===== config.mk =====
export PLATFORM = asap7
export DESIGN_NAME = cla_addsub_pipe_flat
export DESIGN_NICKNAME = d
export VERILOG_FILES = /design/src/rtl/cla_addsub_pipe_if.sv /design/src/rtl/cla_addsub_pipe.sv /design/src/flat_wrapper.sv
export SDC_FILE = /design/constraint.sdc
export NUM_CORES = 1
export LEC_CHECK = 0
export BUFFER_PORTS_ARGS = -buffer_cell BUFx2_ASAP7_75t_R
export CAP_MARGIN = 0
export CORE_UTILIZATION = 55
export CORNER = TC
export CTS_CLUSTER_DIAMETER = 50
export CTS_CLUSTER_SIZE = 25
export DETAILED_ROUTE_END_ITERATION = 12
export HOLD_SLACK_MARGIN = 10.0
export PLACE_DENSITY_LB_ADDON = 0.12
export SLEW_MARGIN = 20
export SYNTH_ARGS = -nofsm -noshare
export SYNTH_HDL_FRONTEND = slang
export SYNTH_SLANG_ARGS = --single-unit

===== constraint.sdc =====
# times in ps, capacitances in fF
create_clock -name i_clk -period 637 [get_ports i_clk]
set_input_delay 63.7 -clock i_clk [delete_from_list [all_inputs] [get_ports i_clk]]
set_output_delay 63.7 -clock i_clk [all_outputs]
set_load 0.5 [all_outputs]

===== src/rtl/cla_addsub_pipe_if.sv =====
// Stream bundle for the pipelined CLA adder/subtractor: upstream operation
// handshake, downstream result handshake, operands, result and flags.
interface cla_addsub_pipe_if #(
    parameter int WIDTH = 32
);
    logic             i_valid;
    logic             o_ready;
    logic             i_sub;
    logic             i_carry;
    logic [WIDTH-1:0] i_data_a;
    logic [WIDTH-1:0] i_data_b;
    logic             o_valid;
    logic             i_ready;
    logic [WIDTH-1:0] o_sum;
    logic             o_carry;
    logic             o_ovf;
    logic             o_zero;

    // The adder side of the bundle.
    modport slave (
        input  i_valid, i_sub, i_carry, i_data_a, i_data_b, i_ready,
        output o_ready, o_valid, o_sum, o_carry, o_ovf, o_zero
    );

    // The environment side: issues operations and consumes results.
    modport master (
        output i_valid, i_sub, i_carry, i_data_a, i_data_b, i_ready,
        input  o_ready, o_valid, o_sum, o_carry, o_ovf, o_zero
    );
endinterface


===== src/rtl/cla_addsub_pipe.sv =====
// Pipelined carry-lookahead adder/subtractor.
// The WIDTH-bit operation is cut into STAGES segments of WIDTH/STAGES bits.
// Each stage resolves one segment with 4-bit CLA groups and a flat group
// lookahead from the registered segment carry, then hands the operands, the
// partial sum and the carry to the next stage. The last stage register is the
// output register; flags are formed there from the complete sum.
// The whole pipe advances together (global stall) whenever the output slot is
// empty or being drained, which also defines o_ready.
// WIDTH must be a multiple of 4*STAGES. i_rst is expected to be released
// synchronously to i_clk by the reset distribution upstream.
module cla_addsub_pipe #(
    parameter int WIDTH  = 32,
    parameter int STAGES = 2
) (
    input logic               i_clk,
    input logic               i_rst,
    cla_addsub_pipe_if.slave  bus
);
    localparam int SEG  = WIDTH / STAGES;
    localparam int NGRP = SEG / 4;

    logic             advance;
    logic             vld_q;
    logic [WIDTH-1:0] sum_q;
    logic             cout_q;
    logic             ovf_q;
    logic             zero_q;

    assign advance     = ~vld_q | bus.i_ready;
    assign bus.o_ready = advance;
    assign bus.o_valid = vld_q;
    assign bus.o_sum   = sum_q;
    assign bus.o_carry = cout_q;
    assign bus.o_ovf   = ovf_q;
    assign bus.o_zero  = zero_q;

    genvar k;
    generate
        for (k = 0; k < STAGES; k++) begin : stg
            logic [WIDTH-1:0] in_a;
            logic [WIDTH-1:0] in_b;
            logic [WIDTH-1:0] in_s;
            logic             in_c;
            logic             in_v;
            logic [SEG-1:0]   sa;
            logic [SEG-1:0]   sb;
            logic [SEG-1:0]   bp;
            logic [SEG-1:0]   bg;
            logic [SEG-1:0]   ss;
            logic [NGRP-1:0]  gp;
            logic [NGRP-1:0]  gg;
            logic [NGRP:0]    gc;
            logic [3:0]       cq;
            logic             pp;
            logic [WIDTH-1:0] nxt_s;

            if (k == 0) begin : src
                // Subtract is A + ~B + 1; the external carry only matters for add.
                assign in_a = bus.i_data_a;
                assign in_b = bus.i_sub ? ~bus.i_data_b : bus.i_data_b;
                assign in_c = bus.i_sub | bus.i_carry;
                assign in_s = '0;
                assign in_v = bus.i_valid;
            end else begin : src
                assign in_a = stg[k-1].fwd.a_q;
                assign in_b = stg[k-1].fwd.b_q;
                assign in_c = stg[k-1].fwd.c_q;
                assign in_s = stg[k-1].fwd.s_q;
                assign in_v = stg[k-1].fwd.v_q;
            end

            assign sa = in_a[k*SEG +: SEG];
            assign sb = in_b[k*SEG +: SEG];

            // Segment CLA: group P/G, flat group carries from the segment carry-in, bit sums.
            always_comb begin : seg_cla
                bp = sa ^ sb;
                bg = sa & sb;
                gp = '0;
                gg = '0;
                gc = '0;
                ss = '0;
                cq = '0;
                pp = 1'b1;
                for (int j = 0; j < NGRP; j++) begin
                    gp[j] = &bp[j*4 +: 4];
                    gg[j] = bg[j*4+3]
                          | (bp[j*4+3] & bg[j*4+2])
                          | (bp[j*4+3] & bp[j*4+2] & bg[j*4+1])
                          | (bp[j*4+3] & bp[j*4+2] & bp[j*4+1] & bg[j*4]);
                end
                // Each group carry is a sum of products straight from in_c; no group-to-group ripple.
                for (int j = 0; j <= NGRP; j++) begin
                    pp = 1'b1;
                    for (int i = j - 1; i >= 0; i--) begin
                        gc[j] = gc[j] | (pp & gg[i]);
                        pp    = pp & gp[i];
                    end
                    gc[j] = gc[j] | (pp & in_c);
                end
                for (int j = 0; j < NGRP; j++) begin
                    cq[0] = gc[j];
                    cq[1] = bg[j*4] | (bp[j*4] & gc[j]);
                    cq[2] = bg[j*4+1] | (bp[j*4+1] & bg[j*4])
                          | (bp[j*4+1] & bp[j*4] & gc[j]);
                    cq[3] = bg[j*4+2] | (bp[j*4+2] & bg[j*4+1])
                          | (bp[j*4+2] & bp[j*4+1] & bg[j*4])
                          | (bp[j*4+2] & bp[j*4+1] & bp[j*4] & gc[j]);
                    ss[j*4 +: 4] = bp[j*4 +: 4] ^ cq;
                end
            end

            // Drop this stage's segment into the partial sum travelling down the pipe.
            always_comb begin : merge
                nxt_s = in_s;
                nxt_s[k*SEG +: SEG] = ss;
            end

            if (k < STAGES - 1) begin : fwd
                logic             v_q;
                logic             c_q;
                logic [WIDTH-1:0] a_q;
                logic [WIDTH-1:0] b_q;
                logic [WIDTH-1:0] s_q;

                // Inter-stage register: operands, partial sum and segment carry move in lockstep.
                always_ff @(posedge i_clk or posedge i_rst) begin
                    if (i_rst) begin
                        v_q <= 1'b0;
                        c_q <= 1'b0;
                        a_q <= '0;
                        b_q <= '0;
                        s_q <= '0;
                    end else if (advance) begin
                        v_q <= in_v;
                        c_q <= gc[NGRP];
                        a_q <= in_a;
                        b_q <= in_b;
                        s_q <= nxt_s;
                    end
                end
            end
        end
    endgenerate

    logic             fin_a_msb;
    logic             fin_b_msb;
    logic [WIDTH-1:0] fin_sum;

    assign fin_a_msb = stg[STAGES-1].in_a[WIDTH-1];
    assign fin_b_msb = stg[STAGES-1].in_b[WIDTH-1];
    assign fin_sum   = stg[STAGES-1].nxt_s;

    // Output register: result and flags are captured together, so a stalled result stays frozen.
    always_ff @(posedge i_clk or posedge i_rst) begin
        if (i_rst) begin
            vld_q  <= 1'b0;
            sum_q  <= '0;
            cout_q <= 1'b0;
            ovf_q  <= 1'b0;
            zero_q <= 1'b0;
        end else if (advance) begin
            vld_q  <= stg[STAGES-1].in_v;
            sum_q  <= fin_sum;
            cout_q <= stg[STAGES-1].gc[NGRP];
            ovf_q  <= (fin_a_msb == fin_b_msb) & (fin_sum[WIDTH-1] != fin_a_msb);
            zero_q <= ~|fin_sum;
        end
    end

    // Operand bits of segments already summed reach the last stage but feed nothing there.
    logic unused_consumed;
    generate
        if (STAGES > 1) begin : g_sink
            assign unused_consumed = ^{stg[STAGES-1].in_a[(STAGES-1)*SEG-1:0],
                                       stg[STAGES-1].in_b[(STAGES-1)*SEG-1:0]};
        end else begin : g_sink
            assign unused_consumed = 1'b0;
        end
    endgenerate
endmodule

===== src/flat_wrapper.sv =====
// flat-port wrapper written by rule: the top's interface ports become plain ports
module cla_addsub_pipe_flat 
#(
    parameter int WIDTH  = 32,
    parameter int STAGES = 2
)
  (i_clk, i_rst, bus_i_valid, bus_i_sub, bus_i_carry, bus_i_data_a, bus_i_data_b, bus_i_ready, bus_o_ready, bus_o_valid, bus_o_sum, bus_o_carry, bus_o_ovf, bus_o_zero);
  cla_addsub_pipe_if #(.WIDTH(WIDTH)) bus_i ();
  input logic i_clk;
  input logic i_rst;
  input wire logic [$bits(bus_i.i_valid)-1:0] bus_i_valid;
  input wire logic [$bits(bus_i.i_sub)-1:0] bus_i_sub;
  input wire logic [$bits(bus_i.i_carry)-1:0] bus_i_carry;
  input wire logic [$bits(bus_i.i_data_a)-1:0] bus_i_data_a;
  input wire logic [$bits(bus_i.i_data_b)-1:0] bus_i_data_b;
  input wire logic [$bits(bus_i.i_ready)-1:0] bus_i_ready;
  output wire logic [$bits(bus_i.o_ready)-1:0] bus_o_ready;
  output wire logic [$bits(bus_i.o_valid)-1:0] bus_o_valid;
  output wire logic [$bits(bus_i.o_sum)-1:0] bus_o_sum;
  output wire logic [$bits(bus_i.o_carry)-1:0] bus_o_carry;
  output wire logic [$bits(bus_i.o_ovf)-1:0] bus_o_ovf;
  output wire logic [$bits(bus_i.o_zero)-1:0] bus_o_zero;
  assign bus_i.i_valid = bus_i_valid;
  assign bus_i.i_sub = bus_i_sub;
  assign bus_i.i_carry = bus_i_carry;
  assign bus_i.i_data_a = bus_i_data_a;
  assign bus_i.i_data_b = bus_i_data_b;
  assign bus_i.i_ready = bus_i_ready;
  assign bus_o_ready = bus_i.o_ready;
  assign bus_o_valid = bus_i.o_valid;
  assign bus_o_sum = bus_i.o_sum;
  assign bus_o_carry = bus_i.o_carry;
  assign bus_o_ovf = bus_i.o_ovf;
  assign bus_o_zero = bus_i.o_zero;
  cla_addsub_pipe #(.WIDTH(WIDTH), .STAGES(STAGES)) u_core (.i_clk(i_clk), .i_rst(i_rst), .bus(bus_i));
endmodule

===== asap7_excerpts/config.mk =====
# From asap7/config.mk (excerpt)
# The design's config.mk overrides what is set with ?=.
export DONT_USE_CELLS          = *x1p*_ASAP7* *xp*_ASAP7*
export DONT_USE_CELLS          += SDF* ICG*
export PLACE_DENSITY ?= 0.60
export MIN_ROUTING_LAYER       ?= M2
export MIN_CLK_ROUTING_LAYER   ?= M4
export MAX_ROUTING_LAYER       ?= M7

===== asap7_excerpts/tech.lef =====
# From asap7/lef/asap7_tech_1x_201209.lef (excerpt)
LAYER M1
  TYPE ROUTING ;
  DIRECTION VERTICAL ;
  PITCH 0.036 ;
  WIDTH 0.018 ;
END M1
LAYER M2
  TYPE ROUTING ;
  DIRECTION HORIZONTAL ;
  WIDTH 0.018 ;
  PITCH 0.045 0.036 ;
END M2
LAYER M3
  TYPE ROUTING ;
  DIRECTION VERTICAL ;
  PITCH 0.036 ;
  WIDTH 0.018 ;
END M3
LAYER M4
  TYPE ROUTING ;
  DIRECTION HORIZONTAL ;
  PITCH 0.048 ;
  WIDTH 0.024 ;
END M4
LAYER M5
  TYPE ROUTING ;
  DIRECTION VERTICAL ;
  PITCH 0.048 ;
  WIDTH 0.024 ;
END M5
LAYER M6
  TYPE ROUTING ;
  DIRECTION HORIZONTAL ;
  PITCH 0.064 ;
  WIDTH 0.032 ;
END M6
LAYER M7
  TYPE ROUTING ;
  DIRECTION VERTICAL ;
  PITCH 0.064 ;
  WIDTH 0.032 ;
  TYPE ROUTING ;
  DIRECTION VERTICAL ;
END M7
# From asap7/lef/asap7sc7p5t_28_R_1x_220121a.lef (excerpt)
SITE asap7sc7p5t
  CLASS CORE ;
  SIZE 0.054 BY 0.270 ;
END asap7sc7p5t

===== asap7_excerpts/setRC.tcl =====
# From asap7/setRC.tcl (excerpt)
# kohm/um and fF/um, for estimates until the routed wires are extracted.
set_layer_rc -layer M2 -resistance 4.62311E-02 -capacitance 1.84542E-01
set_layer_rc -layer M3 -resistance 3.63251E-02 -capacitance 1.53955E-01
set_layer_rc -layer M4 -resistance 2.03083E-02 -capacitance 1.89434E-01
set_layer_rc -layer M5 -resistance 1.93005E-02 -capacitance 1.71593E-01
set_layer_rc -layer M6 -resistance 1.18619E-02 -capacitance 1.76146E-01
set_layer_rc -layer M7 -resistance 1.25311E-02 -capacitance 1.47030E-01
set_wire_rc -signal -resistance 3.23151E-02 -capacitance 1.73323E-01
set_wire_rc -clock -resistance 5.13971E-02 -capacitance 1.44549E-01

===== asap7_excerpts/cells.lib =====
/* Excerpt of the cell library that the flow read, with its values unchanged. Cells: for some kinds
   of gate, the type with the most total area after synthesis (run 1). Some cells of the worst setup
   path after layout (run 1) are included. Delay tables are given for some arcs of that path, cut to
   the rows and columns near its slews and loads. Of an arc's conditions, only those that set its
   delay on the path are kept. Units and nominal conditions, the same in each file, are given once.
   Everything else is left out. */
/* asap7/lib/NLDM/asap7sc7p5t_AO_RVT_TT_nldm_211120.lib.gz */
library (asap7sc7p5t_AO_RVT_TT_nldm_211120) {
  delay_model : table_lookup;
  capacitive_load_unit (1,ff);
  leakage_power_unit : "1pW";
  time_unit : "1ps";
  voltage_unit : "1V";
  nom_temperature : 25;
  nom_voltage : 0.7;
  operating_conditions (PVT_0P7V_25C) {
    process : 1;
    temperature : 25;
    voltage : 0.7;
  }
  lu_table_template (delay_template_7x7_x1) {
    variable_1 : input_net_transition;
    variable_2 : total_output_net_capacitance;
  }
  cell (AO21x1_ASAP7_75t_R) {
    area : 0.08748;
    leakage_power () {
      value : 121.333;
    }
    pin (Y) {
      direction : output;
      function : "(A1 * A2) + (B)";
    }
    pin (A1) {
      direction : input;
      capacitance : 0.556025;
      rise_capacitance : 0.556025;
      fall_capacitance : 0.547479;
    }
    pin (A2) {
      direction : input;
      capacitance : 0.57002;
      rise_capacitance : 0.57002;
      fall_capacitance : 0.56961;
    }
    pin (B) {
      direction : input;
      capacitance : 0.570737;
      rise_capacitance : 0.56451;
      fall_capacitance : 0.570737;
    }
  }
  cell (AO221x1_ASAP7_75t_R) {
    area : 0.1458;
    pin (Y) {
      direction : output;
      function : "(A1 * A2) + (B1 * B2) + (C)";
      timing () {
        related_pin : "A1";
        timing_sense : positive_unate;
        timing_type : combinational;
        when : "(A2 * !B1 * !B2 * !C)";
        cell_rise (delay_template_7x7_x1) {
          index_1 ("20, 40");
          index_2 ("1.44, 2.88, 5.76");
          values ( \
            "34.5372, 40.9651, 52.7908", \
            "40.8687, 47.2967, 59.1113" \
          );
        }
      }
    }
    pin (A1) {
      direction : input;
      capacitance : 0.47191;
      rise_capacitance : 0.464921;
      fall_capacitance : 0.47191;
    }
    pin (A2) {
      direction : input;
      capacitance : 0.437606;
      rise_capacitance : 0.435392;
      fall_capacitance : 0.437606;
    }
    pin (B1) {
      direction : input;
      capacitance : 0.517836;
      rise_capacitance : 0.517645;
      fall_capacitance : 0.517836;
    }
    pin (B2) {
      direction : input;
      capacitance : 0.484954;
      rise_capacitance : 0.484954;
      fall_capacitance : 0.479405;
    }
    pin (C) {
      direction : input;
      capacitance : 0.481658;
      rise_capacitance : 0.475252;
      fall_capacitance : 0.481658;
    }
  }
}
/* asap7/lib/NLDM/asap7sc7p5t_SEQ_RVT_TT_nldm_220123.lib */
library (asap7sc7p5t_SEQ_RVT_TT_nldm_220123) {
  lu_table_template (delay_template_7x7) {
    variable_1 : input_net_transition;
    variable_2 : total_output_net_capacitance;
  }
  cell (DFFASRHQNx1_ASAP7_75t_R) {
    area : 0.37908;
    leakage_power () {
      value : 288.555;
    }
    pin (QN) {
      direction : output;
      function : "IQN";
      timing () {
        related_pin : "CLK";
        timing_sense : non_unate;
        timing_type : rising_edge;
        cell_fall (delay_template_7x7) {
          index_1 ("20, 40");
          index_2 ("1.44, 2.88, 5.76");
          values ( \
            "63.2169, 72.3062, 85.7377", \
            "68.8819, 77.9739, 91.4094" \
          );
        }
      }
    }
    pin (CLK) {
      direction : input;
      capacitance : 0.462899;
      rise_capacitance : 0.462899;
      fall_capacitance : 0.461096;
    }
    pin (D) {
      direction : input;
      capacitance : 0.561679;
      rise_capacitance : 0.561679;
      fall_capacitance : 0.558755;
    }
    pin (RESETN) {
      direction : input;
      capacitance : 0.73979;
      rise_capacitance : 0.73979;
      fall_capacitance : 0.737324;
    }
    pin (SETN) {
      direction : input;
      capacitance : 1.07945;
      rise_capacitance : 1.07724;
      fall_capacitance : 1.07945;
    }
    ff (IQN,IQNN) {
      clear : "!SETN";
      clocked_on : "CLK";
      next_state : "!D";
      preset : "!RESETN";
    }
  }
}
/* asap7/lib/NLDM/asap7sc7p5t_SIMPLE_RVT_TT_nldm_211120.lib.gz */
library (asap7sc7p5t_SIMPLE_RVT_TT_nldm_211120) {
  lu_table_template (delay_template_7x7_x1) {
    variable_1 : input_net_transition;
    variable_2 : total_output_net_capacitance;
  }
  cell (AND5x1_ASAP7_75t_R) {
    area : 0.11664;
    pin (Y) {
      direction : output;
      function : "(A * B * C * D * E)";
      timing () {
        related_pin : "D";
        timing_sense : positive_unate;
        timing_type : combinational;
        cell_rise (delay_template_7x7_x1) {
          index_1 ("5, 10, 20, 40");
          index_2 ("5.76, 11.52");
          values ( \
            "60.1439, 83.6733", \
            "61.2407, 84.7712", \
            "63.0427, 86.5839", \
            "66.12, 89.6583" \
          );
        }
      }
    }
    pin (A) {
      direction : input;
      capacitance : 0.515454;
      rise_capacitance : 0.513543;
      fall_capacitance : 0.515454;
    }
    pin (B) {
      direction : input;
      capacitance : 0.467662;
      rise_capacitance : 0.467662;
      fall_capacitance : 0.45698;
    }
    pin (C) {
      direction : input;
      capacitance : 0.466734;
      rise_capacitance : 0.466734;
      fall_capacitance : 0.454886;
    }
    pin (D) {
      direction : input;
      capacitance : 0.468173;
      rise_capacitance : 0.468173;
      fall_capacitance : 0.455267;
    }
    pin (E) {
      direction : input;
      capacitance : 0.505024;
      rise_capacitance : 0.505024;
      fall_capacitance : 0.491115;
    }
  }
  cell (FAx1_ASAP7_75t_R) {
    area : 0.20412;
    pin (CON) {
      direction : output;
      function : "(!A * !B) + (!A * !CI) + (!B * !CI)";
    }
    pin (SN) {
      direction : output;
      function : "(A * B * !CI) + (A * !B * CI) + (!A * B * CI) + (!A * !B * !CI)";
      timing () {
        related_pin : "A";
        timing_sense : positive_unate;
        timing_type : combinational;
        when : "(!B * CI)";
        cell_rise (delay_template_7x7_x1) {
          index_1 ("10, 20");
          index_2 ("1.44, 2.88, 5.76");
          values ( \
            "49.2783, 74.8086, 125.671", \
            "51.7183, 77.3553, 128.314" \
          );
        }
      }
    }
    pin (A) {
      direction : input;
      capacitance : 1.82696;
      rise_capacitance : 1.82329;
      fall_capacitance : 1.82696;
    }
    pin (B) {
      direction : input;
      capacitance : 1.99671;
      rise_capacitance : 1.99586;
      fall_capacitance : 1.99671;
    }
    pin (CI) {
      direction : input;
      capacitance : 1.49446;
      rise_capacitance : 1.4923;
      fall_capacitance : 1.49446;
    }
  }
  cell (XOR2x2_ASAP7_75t_R) {
    area : 0.16038;
    leakage_power () {
      value : 239.295;
    }
    pin (Y) {
      direction : output;
      function : "(A * !B) + (!A * B)";
    }
    pin (A) {
      direction : input;
      capacitance : 0.920837;
      rise_capacitance : 0.839147;
      fall_capacitance : 0.920837;
    }
    pin (B) {
      direction : input;
      capacitance : 0.972031;
      rise_capacitance : 0.972031;
      fall_capacitance : 0.964337;
    }
  }
}

# Word level (Yosys, flattened, before mapping)
# Cells that the tools add are included.
[totals]
register_bits = 118
in_bits = 70
output_inout_bits = 37
[classes]
eq_ne = 2
muxes = 1
bitwise_logic = 253
reduce_logical = 10
[op_table]
columns = ["op", "count"]
rows = [
  ["1-bit bitwise AND", 145],
  ["1-bit bitwise OR", 94],
  ["16-bit bitwise AND", 2],
  ["32-bit 2-to-1 mux", 1],
  ["32-bit inverter", 1],
  ["4-bit AND reduction", 8],
  ["32-bit OR reduction", 1],
  ["16-bit bitwise XOR", 2],
  ["4-bit bitwise XOR", 8],
  ["1-bit equality test", 1],
  ["1-bit zero test", 1],
  ["1-bit inequality test", 1],
  ["1-bit inverter", 1],
]

# Longest topological paths before layout
# Gate-level depths: netlist (run 1).
[depth]
depth_word = 14
ltp_mapped = 14
mapped_depth_nobuf = 14

# Worst setup path after synthesis (run 1)
# Ideal clock, no wire load.
[synth_timing]
path_type = "register to register"
start = "register u_core.stg[0].fwd.a_q[16]"
end = "register u_core.zero_q (netlist: u_core.bus.o_zero)"
setup_time_ps = 22.1
arrival_ps = 513.4
path_slack_ps = 101.4
path_stages_with_launch = 14
n_path_buf = 0
period_less_slack_ps = 535.6
path_cell_list = "DFFASRHQNx1 MAJx2 MAJx2 MAJx2 OAI21x1 AO221x1 AO31x2 AND2x2 FAx1 AND5x1 AND5x1 AND4x1 AND4x1 AO32x1"
[synth_via]
elab_chain_cells = 11
elab_cells_between_ends = 53
cone_classes = "50 x bitwise; 3 x reduce/logical"
[synth_rtl]
columns = ["element", "line_no", "text"]
rows = [
  ["start: declaration", "cla_addsub_pipe.sv:122", "logic [WIDTH-1:0] a_q;"],
  ["start signal: assignment", "cla_addsub_pipe.sv:137", "a_q <= in_a;"],
  ["16-bit bitwise AND", "cla_addsub_pipe.sv:78", "bg = sa & sb;"],
  ["1-bit bitwise AND", "cla_addsub_pipe.sv:90", "| (bp[j*4+3] & bp[j*4+2] & bp[j*4+1] & bg[j*4]);"],
  ["1-bit bitwise OR", "cla_addsub_pipe.sv:90", ""],
  ["1-bit bitwise AND", "cla_addsub_pipe.sv:96", "gc[j] = gc[j] | (pp & gg[i]);"],
  ["1-bit bitwise OR", "cla_addsub_pipe.sv:96", ""],
  ["1-bit bitwise OR", "cla_addsub_pipe.sv:99", "gc[j] = gc[j] | (pp & in_c);"],
  ["1-bit bitwise AND, on equally long branches", "cla_addsub_pipe.sv:103, cla_addsub_pipe.sv:105, cla_addsub_pipe.sv:108", ""],
  ["1-bit bitwise OR, on equally long branches", "cla_addsub_pipe.sv:103, cla_addsub_pipe.sv:105, cla_addsub_pipe.sv:108", ""],
  ["4-bit bitwise XOR", "cla_addsub_pipe.sv:109", "ss[j*4 +: 4] = bp[j*4 +: 4] ^ cq;"],
  ["32-bit OR reduction (*)", "cla_addsub_pipe.sv:167", "zero_q <= ~|fin_sum;"],
  ["1-bit zero test (*)", "cla_addsub_pipe.sv:167", ""],
  ["end signal: assignment", "cla_addsub_pipe.sv:167", ""],
  ["end: declaration", "cla_addsub_pipe.sv:27", "logic zero_q;"],
]
# Mark *: on every way between the ends. The rest lies on a longest branch, timed or not.
# A chain may end at the register's enable or synchronous reset.

# Worst setup path after layout (run 1)
# Same ends and word-level chain as after synthesis.

# Cells and area after synthesis (run 1), for the excerpt's cell types
[synth_cells_by_type]
columns = ["cell", "count", "area_um2"]
rows = [
  ["DFFASRHQNx1", 86, 32.601],
  ["XOR2x2", 44, 7.057],
  ["AO21x1", 57, 4.986],
  ["FAx1", 9, 1.837],
  ["AO221x1", 5, 0.729],
  ["AND5x1", 4, 0.467],
  ["types not in the excerpt (27)", 393, 37.412],
  ["total", 598, 85.089],
]

# Slew, load and delay along the final worst setup path (run 1)
# With extracted wires. A load is pins plus wire; the timer also models wire resistance, so a delay can differ from the table's value at that load.
[layout_launch]
path_type = "register to register"
launch_clock_arrival_ps = 63.5
[layout_path_arcs]
columns = ["cell", "pins", "edges", "input_wire_delay_ps", "input_transition_ps", "fanout", "load_fF", "cell_delay_ps", "t_out_ps"]
rows = [
  ["DFFASRHQNx1", "CLK->QN", "rise->fall", 0.0, 23.8, 3, 4.41, 80.3, 143.8],
  ["MAJx2", "B->Y", "fall->fall", 0.5, 50.5, 1, 1.02, 40.7, 185.0],
  ["MAJx2", "C->Y", "fall->fall", 0.1, 11.3, 2, 2.05, 30.5, 215.6],
  ["MAJx2", "C->Y", "fall->fall", 0.1, 15.0, 4, 3.94, 35.7, 251.4],
  ["OAI21x1", "A1->Y", "fall->rise", 0.4, 21.9, 3, 3.45, 26.2, 278.0],
  ["AO221x1", "A1->Y", "rise->rise", 0.9, 39.0, 3, 2.86, 46.8, 325.7],
  ["AO31x2", "A2->Y", "rise->rise", 0.3, 32.0, 3, 2.31, 29.1, 355.0],
  ["AND2x2", "B->Y", "rise->rise", 0.2, 17.3, 1, 1.90, 24.4, 379.6],
  ["FAx1", "A->SN", "rise->rise", 0.1, 14.0, 2, 1.84, 57.2, 436.9],
  ["AND5x1", "C->Y", "rise->rise", 0.2, 63.8, 1, 0.67, 48.5, 485.5],
  ["AND5x1", "D->Y", "rise->rise", 0.1, 16.9, 1, 0.85, 42.4, 528.0],
  ["AND4x1", "C->Y", "rise->rise", 0.1, 19.7, 1, 0.62, 31.3, 559.4],
  ["AND4x1", "C->Y", "rise->rise", 0.1, 13.5, 1, 0.55, 29.8, 589.3],
  ["AO32x1", "A3->Y", "rise->rise", 0.0, 12.9, 1, 0.63, 24.1, 613.4],
]
[layout_path_end]
arrival_ps = 613.5
required_ps = 684.3
path_slack_ps = 70.8

==> results of run 1 <==
[through the flow]
step	hold WS, ps	util	cell area (um2)	instances
3_3_place_gp	58.2	0.650	97.7	857
4_1_cts	13.8	0.661	99.3	872
2_1_floorplan	56.1	-	88.8	683
6_report	15.3	0.662	99.5	875
3_5_place_dp	58.6	0.650	97.7	857
5_1_grt	10.3	0.662	99.5	875
[flip-flops by register name (all words and copies together), names as in the netlist]
name and flops:
u_core.bus.o_carry 1, u_core.stg.fwd.a_q 16, u_core.stg.fwd.b_q 16, u_core.stg.fwd.s_q 16, u_core.stg.fwd.v_q 1, u_core.bus.o_zero 1
u_core.bus.o_sum 32, u_core.bus.o_valid 1, u_core.stg.fwd.c_q 1, u_core.bus.o_ovf 1
[path summary, 6_finish.rpt]
kind                                      startpoint                        end  cells past startpoint
setup / recovery           u_core.stg[0].fwd.a_q[16]          u_core.bus.o_zero                     13
min in group asynchronous                      i_rst        u_core.bus.o_sum[6]                      2
hold reg to reg                u_core.stg[0].fwd.v_q         u_core.bus.o_valid                      1
hold / removal                      bus_i_data_a[27]  u_core.stg[0].fwd.a_q[27]                      2
max in group asynchronous                      i_rst       u_core.bus.o_sum[21]                      3
setup reg to reg           u_core.stg[0].fwd.a_q[16]          u_core.bus.o_zero                     13
[layout make-up]
| class | count | area (um2) | area share |
|---|---|---|---|
| tap | 90 | 2.62 | 0.0264 |
| inverter | 74 | 3.31 | 0.0333 |
| timing repair buffer | 113 | 8.35 | 0.0839 |
| clock buffer | 12 | 1.34 | 0.0135 |
| sequential | 86 | 32.6 | 0.328 |
| clock inverter | 3 | 0.233 | 0.00234 |
| tie | 86 | 3.76 | 0.0378 |
| multi-input combinational | 411 | 47.3 | 0.475 |
[cell families after synthesis]
logic type | count (synthesis)
and+or+nand+nor | 151
AOI/OAI and AO/OA | 155
xor gates and xnor gates | 81
DFF | 86
other | 1
buffers and inverters | 100
adders and majority gates | 24
[routing by layer]
metal,track usage,part of all wire
M2,0.229,0.39
M5,0.0336,0.042
M4,0.0266,0.11
M6,0,0
M7,0,0
M3,0.173,0.46
[timing repair]
item | in CTS | in global routing
setup endpoints to repair | 0 | 0
endpoints found under the hold margin | 0 | 3
hold buffers | 0 | 3
[synth_stat cells, drive strengths merged (6+ instances only)]
cell type   n  area [um2]
NOR2       49        4.29
XOR2       44        7.06
XNOR2      37        5.93
INV        74        3.24
OAI21      11        1.28
AND2       26        2.27
BUF        26        1.91
AND4        7       0.714
AOI21       6       0.700
MAJ        15        1.97
OR2        10       0.875
OA21       38        3.88
FA          9        1.84
OA211      20        2.33
AO21       57        4.99
OR3        11       0.962
DFFASRHQN  86        32.6
NAND2      38        3.32
[power breakdown]
part | leakage, uW | internal, uW | total (uW) | switching, uW
Clock | 0.00188 | 39.5 | 92.3 | 52.8
Sequential | 0.0153 | 206 | 241 | 35.5
Combinational | 0.0455 | 155 | 282 | 127
Total | 0.0627 | 400 | 615 | 215
==> results_dict.tcl, run 1 <==
set metrics [dict create \
    status "complete, no violations" \
    rsz0062_at_grt "no" \
    period_needed_ps 566 \
    p_leak_uw 0.0627 \
    crit_path_max_fanout 4 \
    route.detailed.wl_per_inst_um 1.80 \
    cts_buffers 9 \
    postSynthAreaPerCell_um2 0.142 \
    synth-async-reset-ratio 1.00 \
    grt_max_degree 77 \
    wl_m2_um 620 \
    layout_setup_ws_ps 70.8 \
    worstPathArrival_ps 613 \
    worst_pin_slew_ps 174 \
    num_rows 45 \
    track_usage 0.0935 \
    path_common_cell "MAJx2" \
    setup_viol 0 \
    dr.pass1.iters 4 \
    crit_chain "MAJx2 -> MAJx2 -> MAJx2 -> OAI21x1 -> AO221x1 -> AO31x2 -> AND2x2 -> FAx1 -> AND5x1 -> AND5x1 -> AND4x1 -> AND4x1 -> AO32x1" \
    grt_pass1_vias 5472 \
    mostFrequentLayoutCell "BUFx2" \
    drt-total-wl_um 1580 \
    fin_tns_setup_ps 0 \
    cp_num_buf_inv 0 \
    ant_nets 0 \
    cpPeakStageDelay_ps 80 \
    num_io_pins 107 \
    place_hpwl_um 1240 \
    post-route-drc-count 0 \
    area_growth_pct 17.0 \
    antennaDiodeCount 0 \
    cts.path.max_buffers 2 \
    worst_setup_path_end_kind "register" \
    synth_warnings 1 \
    hp-class "primary input to register" \
    finalMaxSlewViolations 0 \
    grt_pass1_wl_um 2550 \
    port_buffers 106 \
    cts-root-buf "BUFx4" \
    finalNetCount 860 \
    initial_core_util 0.566 \
    core_um2 150 \
    dieArea_um2 208 \
    vias_per_cell 6.79 \
    clk_latency_ps 65 \
    skew_ps 4.72 \
    numClockSinks 86 \
    drt_iter0_markers 159 \
    synth_xor_xnor_area_share 0.153 \
    place.gp.congestion 0.547 \
    crit_type "register to register" \
    overflow 0 \
    synth_cells 598 \
    die_x_um 14.4 \
    synth_compound_area_frac 0.200 \
    ys.flop_type "DFFASRHQNx1" \
    finalHoldViolations 0 \
    cts-resized-gates 0 \
    wl_m3_um 719 \
    wl_m4_um 171 \
    die_h_um 14.4 \
    synth.cell_area_um2 85.1 \
    layout-drive-gt1-share 0.423 \
    slew_headroom 0.457 \
    crit_family "simple AND/OR/NAND/NOR gates" \
    pre_cts_slack_ps 73.2 \
    fin_crit_sh 0.889 \
    critPathRequiredTime_ps 684 \
    synth_seq_area_share 0.383 \
    cts_setup_buffers 0 \
    synth_comb_area_leader "compound AO/OA/AOI/OAI gates" \
    cts_tree "done" \
    final_cell_mix "BUFx2, DFFASRHQNx1, TIEHIx1, INVx1, AO21x1" \
    yosysUniqueCellTypes 33 \
    r2r_slack_ps 71 \
    ys_seq_elements 86 \
    clk_pin_slew_worst_paths_ps 26 \
    drv_cap 0 \
    vias 5938 \
    ir_worst_vdd_v 0.00177 \
    powerDensity_nw_per_um2 6180 \
    synthSimpleGateAreaFrac 0.159 \
    start_kind "register" \
    p_total_uw 615 \
    final.fill_count 785 \
    fmax_mhz 1770 \
    crit_slowest_cell "DFFASRHQNx1" \
    synthAdderAreaFrac 0.0447 \
    cts_max_level 3 \
]
No activity file was read; power rests on OpenSTA's default activity.
==> inputs of run 2 (changes only) <==
ABC_AREA = 1   (was not set)
clock period = 610 ps   (was 637 ps; I/O delays follow)
==> run 2 against run 1 <==
  * Cell area fell by 3.9%
  * Wire length fell by 12%
  * Clock power rose by 15%
  * Flip-flop and latch count did not move
  * Synthesized cell count fell by 3.7%
  * Sequential share of layout area rose by 1.3 points
  * Largest power group unchanged
  * Critical path type unchanged
  * Combinational power rose by 4%
  * Count of clock-buffer cells in the layout did not move
  * Fmax rose by 11%
  * Synthesized area fell by 5.4%
  * Non-clock buffer count rose by 8
  * Sequential power rose by 3%
==> results_dict.tcl, run 2 <==
set metrics [dict create \
    status "complete, no violations" \
    placed_cell_area_um2 93.1 \
    die_x_um 14.1 \
    worstPathArrival_ps 566 \
    synth.cell_area_um2 80.5 \
    whs_ps 14.3 \
    place.gp.congestion 0.539 \
    cts.path.max_buffers 2 \
    grt_pass1_wl_um 2300 \
    dp_cells 837 \
    num_io_pins 107 \
    cts_tree "done" \
    synth-async-reset-ratio 1.00 \
    largest_reg_flops 32 \
    postSynthAreaPerCell_um2 0.140 \
    crit_path_max_fanout 3 \
    yosysMostFrequentCell "NOR2x1" \
    place_hpwl_um 1100 \
    ys.flop_type "DFFASRHQNx1" \
    hp-start "bus_i_data_a[19]" \
    netlist.top_cell.by_area "DFFASRHQNx1" \
    core_um2 143 \
    worst_pin_slew_ps 261 \
    route.detailed.wl_per_inst_um 1.60 \
    synthTopCellsByCount "NOR2x1, DFFASRHQNx1, AO21x1" \
    overflow 0 \
    startpoint "u_core.stg[0].fwd.b_q[22]" \
    finalMaxSlewViolations 0 \
    fmax_mhz 1970 \
    die_h_um 14.1 \
    mostFrequentLayoutCell "BUFx2" \
    crit_type "register to register" \
    num_rows 44 \
    slew_headroom 0.185 \
    crit_chain "NOR2x1 -> INVx1 -> NAND2x1 -> NOR2x1 -> AOI21x1 -> OAI21x1 -> AOI21x1 -> OAI21x1 -> AOI21x1 -> INVx1 -> FAx1 -> AND2x2 -> AND4x1 -> NAND3x1 -> NOR3x1 -> NAND2x1 -> NOR2x1 -> NAND2x1 -> NOR2x1 -> NAND2x1 -> OAI21x1" \
    critPathRequiredTime_ps 669 \
    cts_setup_buffers 0 \
    port_buffers 106 \
    powerDensity_nw_per_um2 6750 \
    drt-total-wl_um 1380 \
    clk_pin_slew_worst_paths_ps 26 \
    antennaDiodeCount 0 \
    grt_pass1_vias 5112 \
    post-route-drc-count 0 \
    ys_seq_elements 86 \
    setup_viol 0 \
    drt_iter0_markers 153 \
    synth_seq_area_share 0.405 \
    hold_path_depth 2 \
    final_cell_mix "BUFx2, NOR2x1, DFFASRHQNx1, TIEHIx1, AO21x1" \
    finalNetCount 850 \
    clk_latency_ps 65 \
    skew_ps 3.95 \
    area_growth_pct 18.9 \
    rsz0062_at_grt "no" \
    ir_worst_vdd_v 0.00183 \
    ant_nets 0 \
    yosysUniqueCellTypes 33 \
    numClockSinks 86 \
    final_cell_area_um2 95.7 \
    synthTopCellsByArea "DFFASRHQNx1, NOR2x1, XOR2x2" \
    synth_top_area_frac 0.405 \
    cts-root-buf "BUFx4" \
    cts_buffers 9 \
    vias 5285 \
    layout-drive-gt1-share 0.329 \
    rr_startpoint "u_core.stg[0].fwd.b_q[22]" \
    grt_max_degree 74 \
    start_kind "register" \
    reg2regPathDepth 21 \
    vias_per_cell 6.12 \
    p_leak_uw 0.0588 \
    finalHoldViolations 0 \
    period_needed_ps 508 \
    synth_cells 576 \
    initial_core_util 0.562 \
    fin_crit_sh 0.833 \
    cpPeakStageDelay_ps 76 \
    dr.pass1.iters 4 \
    worst_setup_path_end_kind "register" \
    track_usage 0.0903 \
    synth_warnings 1 \
    fin_cells 864 \
    cts_max_level 3 \
    dieArea_um2 199 \
    drv_cap 0 \
    p_total_uw 646 \
    crit_slowest_cell "DFFASRHQNx1" \
    hp-class "primary input to register" \
    fin_tns_setup_ps 0 \
]
## run 2: changes by cell type in the layout (fill, tap and decap cells not counted), moves of 9 or more
cell     delta
NOR2x1     +51
OR2x2       -9
OR3x1       -9
XNOR2x2    -25
OA21x2     -30
MAJx2      -12
AOI21x1    +11
NAND2x1    -14
OA211x2    -19
AND2x2     +11
AO21x1     +27
## run 2: critical path: cells and delay by family, from the launching register on
family                     cells  cell delay (ps)
buffers and inverters          2               32
AOI/OAI and AO/OA              6              103
DFF                            1               76
and+or+nand+nor               12              225
adders and majority gates      1               64
## run 2: through the flow
| step | utilization | setup slack (ps) |
|---|---|---|
| detailed placement | 0.651 | 104 |
| floorplan | - | 136 |
| CTS | 0.663 | 103 |
| finish | 0.669 | 102 |
| global route | 0.669 | 70.8 |
| global placement | 0.651 | 120 |
## run 2: cell type report
class	count	area [um2]
clock buffer	12	1.50
clock inverter	4	0.321
fill	805	47.4
inverter	76	3.43
multi-input combinational	391	42.6
sequential	86	32.6
tap	88	2.57
tie	86	3.76
timing repair buffer	121	8.94
## run 2: what timing repair did
item                                   4_1_cts  5_1_grt
endpoints found under the hold margin        0       11
resized for setup                            0        0
hold buffers                                 0       11
setup endpoints to repair                    0        0
## run 2: worst paths after layout
kind	end	slack, ps
worst max-delay path	u_core.bus.o_zero	102
worst min register to register	u_core.bus.o_sum[15]	59
min in group asynchronous	u_core.bus.o_sum[3]	15
max in group asynchronous	u_core.bus.o_sum[9]	471
worst min-delay path	u_core.stg[0].fwd.a_q[19]	14
worst max register to register	u_core.bus.o_zero	102
## run 2: layer usage
metal  GRT usage  vias to the layer above  routed length [um]
M1             -                     2081                   -
M2         0.219                     2843                 552
M3         0.165                      298                 622
M4        0.0279                       63                 142
M5        0.0346                        0                  64
M6             0                        0                   0
M7             0                        -                   0
## run 2: logic make-up (layout without fill, tap and decap cells)
logic type,count (synthesis),after routing,synth area share
compound gates,134,134,0.167
xor+xnor,67,67,0.135
fa+ha+maj,12,12,0.0277
buf+inv,98,213,0.0651
flops,86,86,0.405
other cells,1,86,0.000544
simple gates,178,178,0.200
## run 2: where the power goes
group	switching, uW	leakage, uW	total [uW]	internal, uW
logic	144	0.0414	292	148
clock network	57.7	0.00229	106	48.7
registers	33.8	0.0151	248	214
total	235	0.0588	646	411
==> inputs of run 3 (changes only) <==
CORE_UTILIZATION = 52   (was 55)
clock period = 454 ps   (was 610 ps; I/O delays follow)
==> run 3 against run 2 <==
  * Via count increased by 5.5%
  * Non-clock buffer count increased by 59
  * Core utilization increased by 0.44 points
  * Clock power increased by 33%
  * Register-to-register slack got worse by 120 ps
  * Wire length increased by 3.3%
  * Sequential power increased by 33%
  * Count of clock-buffer cells in the layout unchanged
  * The flow now finishes with violations (setup timing)
  * Largest power group unchanged
  * Hold slack got worse by 2.0 ps
  * Critical path depth decreased by 2
  * Final cell count increased by 7.1%
  * Die area increased by 4.9%
==> results_dict.tcl, run 3 (synthesis results as in run 2) <==
set metrics [dict create \
    cpPeakStageDelay_ps 75 \
    die_x_um 14.4 \
    fmax_mhz 2120 \
    violations "setup timing" \
    vias_per_cell 6.03 \
    slew_headroom 0.348 \
    core_um2 150 \
    powerDensity_nw_per_um2 8970 \
    layout_setup_ws_ps -18.1 \
    port_buffers 106 \
    num_rows 45 \
    critPathRequiredTime_ps 502 \
    clk_pin_slew_worst_paths_ps 27 \
    status "complete, but fails checks" \
    fin_tns_setup_ps -18.1 \
    layout-drive-gt1-share 0.377 \
    rsz0062_at_grt "yes" \
    period_needed_ps 472 \
    p_leak_uw 0.0655 \
    p_sw_frac 0.357 \
    route.detailed.wl_per_inst_um 1.54 \
    grt_max_degree 87 \
    numClockSinks 86 \
    mostFrequentLayoutCell "BUFx2" \
    r2r_slack_ps -18 \
    cts_max_level 3 \
    die_h_um 14.4 \
    overflow 0 \
    cts_buffers 9 \
    pre_cts_slack_ps -13.0 \
    cts.path.max_buffers 2 \
    worst_pin_slew_ps 209 \
    clk_latency_ps 66 \
    crit_type "register to register" \
    fin_crit_sh 1.04 \
    r2r_end "u_core.bus.o_zero" \
    vias 5576 \
    drt_iter0_markers 152 \
    largest_reg_flops 32 \
    final_cell_mix "BUFx2, NOR2x1, DFFASRHQNx1, TIEHIx1, AO21x1" \
    p_seq_frac 0.364 \
    finalNetCount 909 \
    drt-total-wl_um 1430 \
    dieArea_um2 208 \
    cp_num_buf_inv 2 \
    skew_ps 5.40 \
    crit_path_max_fanout 4 \
    internal_power_uw 584 \
    setup_viol 1 \
    finalHoldViolations 0 \
    num_io_pins 107 \
    cts-root-buf "BUFx4" \
    worst_setup_path_end_kind "register" \
    finalMaxSlewViolations 0 \
    cts_tree "done" \
    area_growth_pct 25.7 \
    post-route-drc-count 0 \
    reg2regPathDepth 19 \
    ir_worst_vdd_v 0.00278 \
    place_hpwl_um 1120 \
    place.gp.congestion 0.528 \
    grt_pass1_vias 5240 \
    hp-class "primary input to asynchronous set/reset pin" \
    final.fill_count 828 \
    grt_pass1_wl_um 2310 \
    fin_cells 925 \
    start_kind "register" \
    worstPathArrival_ps 520 \
    crit_slowest_cell "DFFASRHQNx1" \
    rr_startpoint "u_core.stg[0].fwd.a_q[24]" \
    whs_ps 12.4 \
    track_usage 0.0843 \
    antennaDiodeCount 0 \
    dp_cells 870 \
    pwr-share-clk 0.156 \
    drv_cap 0 \
    crit_family "simple AND/OR/NAND/NOR gates" \
    crit_chain "NOR2x1 -> INVx1 -> AND3x2 -> AND3x1 -> AOI21x1 -> OAI21x1 -> AOI21x1 -> INVx1 -> FAx1 -> AND2x2 -> AND4x1 -> NAND3x1 -> NOR3x1 -> NAND2x1 -> NOR2x1 -> NAND2x1 -> NOR2x1 -> NAND2x1 -> OAI21x1" \
    power_frac_comb 0.480 \
    dr.pass1.iters 4 \
    final_util 0.673 \
    ant_nets 0 \
    initial_core_util 0.535 \
    p_switching_uw 324 \
]
## run 3: how the worst max path moves through the flow
stage                   endpoint                       from  slack [ps]  cells after the start
2_1_floorplan  u_core.bus.o_zero  u_core.stg[0].fwd.b_q[22]         -18                     21
3_3_place_gp   u_core.bus.o_zero  u_core.stg[0].fwd.b_q[22]          -3                     21
3_5_place_dp   u_core.bus.o_zero  u_core.stg[0].fwd.b_q[22]         -13                     21
4_1_cts        u_core.bus.o_zero  u_core.stg[0].fwd.b_q[22]         -11                     20
5_1_grt        u_core.bus.o_zero  u_core.stg[0].fwd.b_q[21]         -41                     19
6_report       u_core.bus.o_zero  u_core.stg[0].fwd.a_q[24]         -18                     19
## run 3: stage by stage
step | area, um2 | total power, uW
2_1_floorplan | 84.2 | 645
5_1_grt | 101 | 945
4_1_cts | 99.4 | 902
6_report | 101 | 908
3_5_place_dp | 95.8 | 757
3_3_place_gp | 95.8 | 750
## run 3: repair_timing
action                                 CTS  global route
gates cloned                             0             0
setup endpoints to repair                1             1
hold buffers                            18             8
setup buffers                            5             6
gates resized for setup                  1             0
pin swaps                                5             7
endpoints found under the hold margin   18            33
## run 3: metal layers
layer,track usage,vias up,routed length (um)
M1,-,2197,-
M3,0.152,311,642
M6,0,0,0
M2,0.202,2996,561
M4,0.0292,72,150
M5,0.0346,0,72
M7,0,-,0
## run 3: power by group through the flow
stage               logic, uW  clock network [uW]  registers [uW]
floorplan                 311                   0             334
global placement          414                   0             336
detailed placement        419                   0             338
CTS                       428                 143             331
global route              461                 150             335
finish                    436                 141             331
## run 3: layout make-up
type	instances	area, um2	area share
multi-input cells	391	42.6	0.421
flip-flops and latches	86	32.6	0.322
repair buffers	180	14.3	0.142
tie cells	86	3.76	0.0372
inverters	76	3.43	0.0339
well taps	90	2.62	0.0259
clock buffers	12	1.47	0.0146
clock inverters	4	0.335	0.00332
## run 3: worst min-delay path, stage by stage
cell and delay, ps:
BUFx2 15, BUFx2 19, INVx3 33
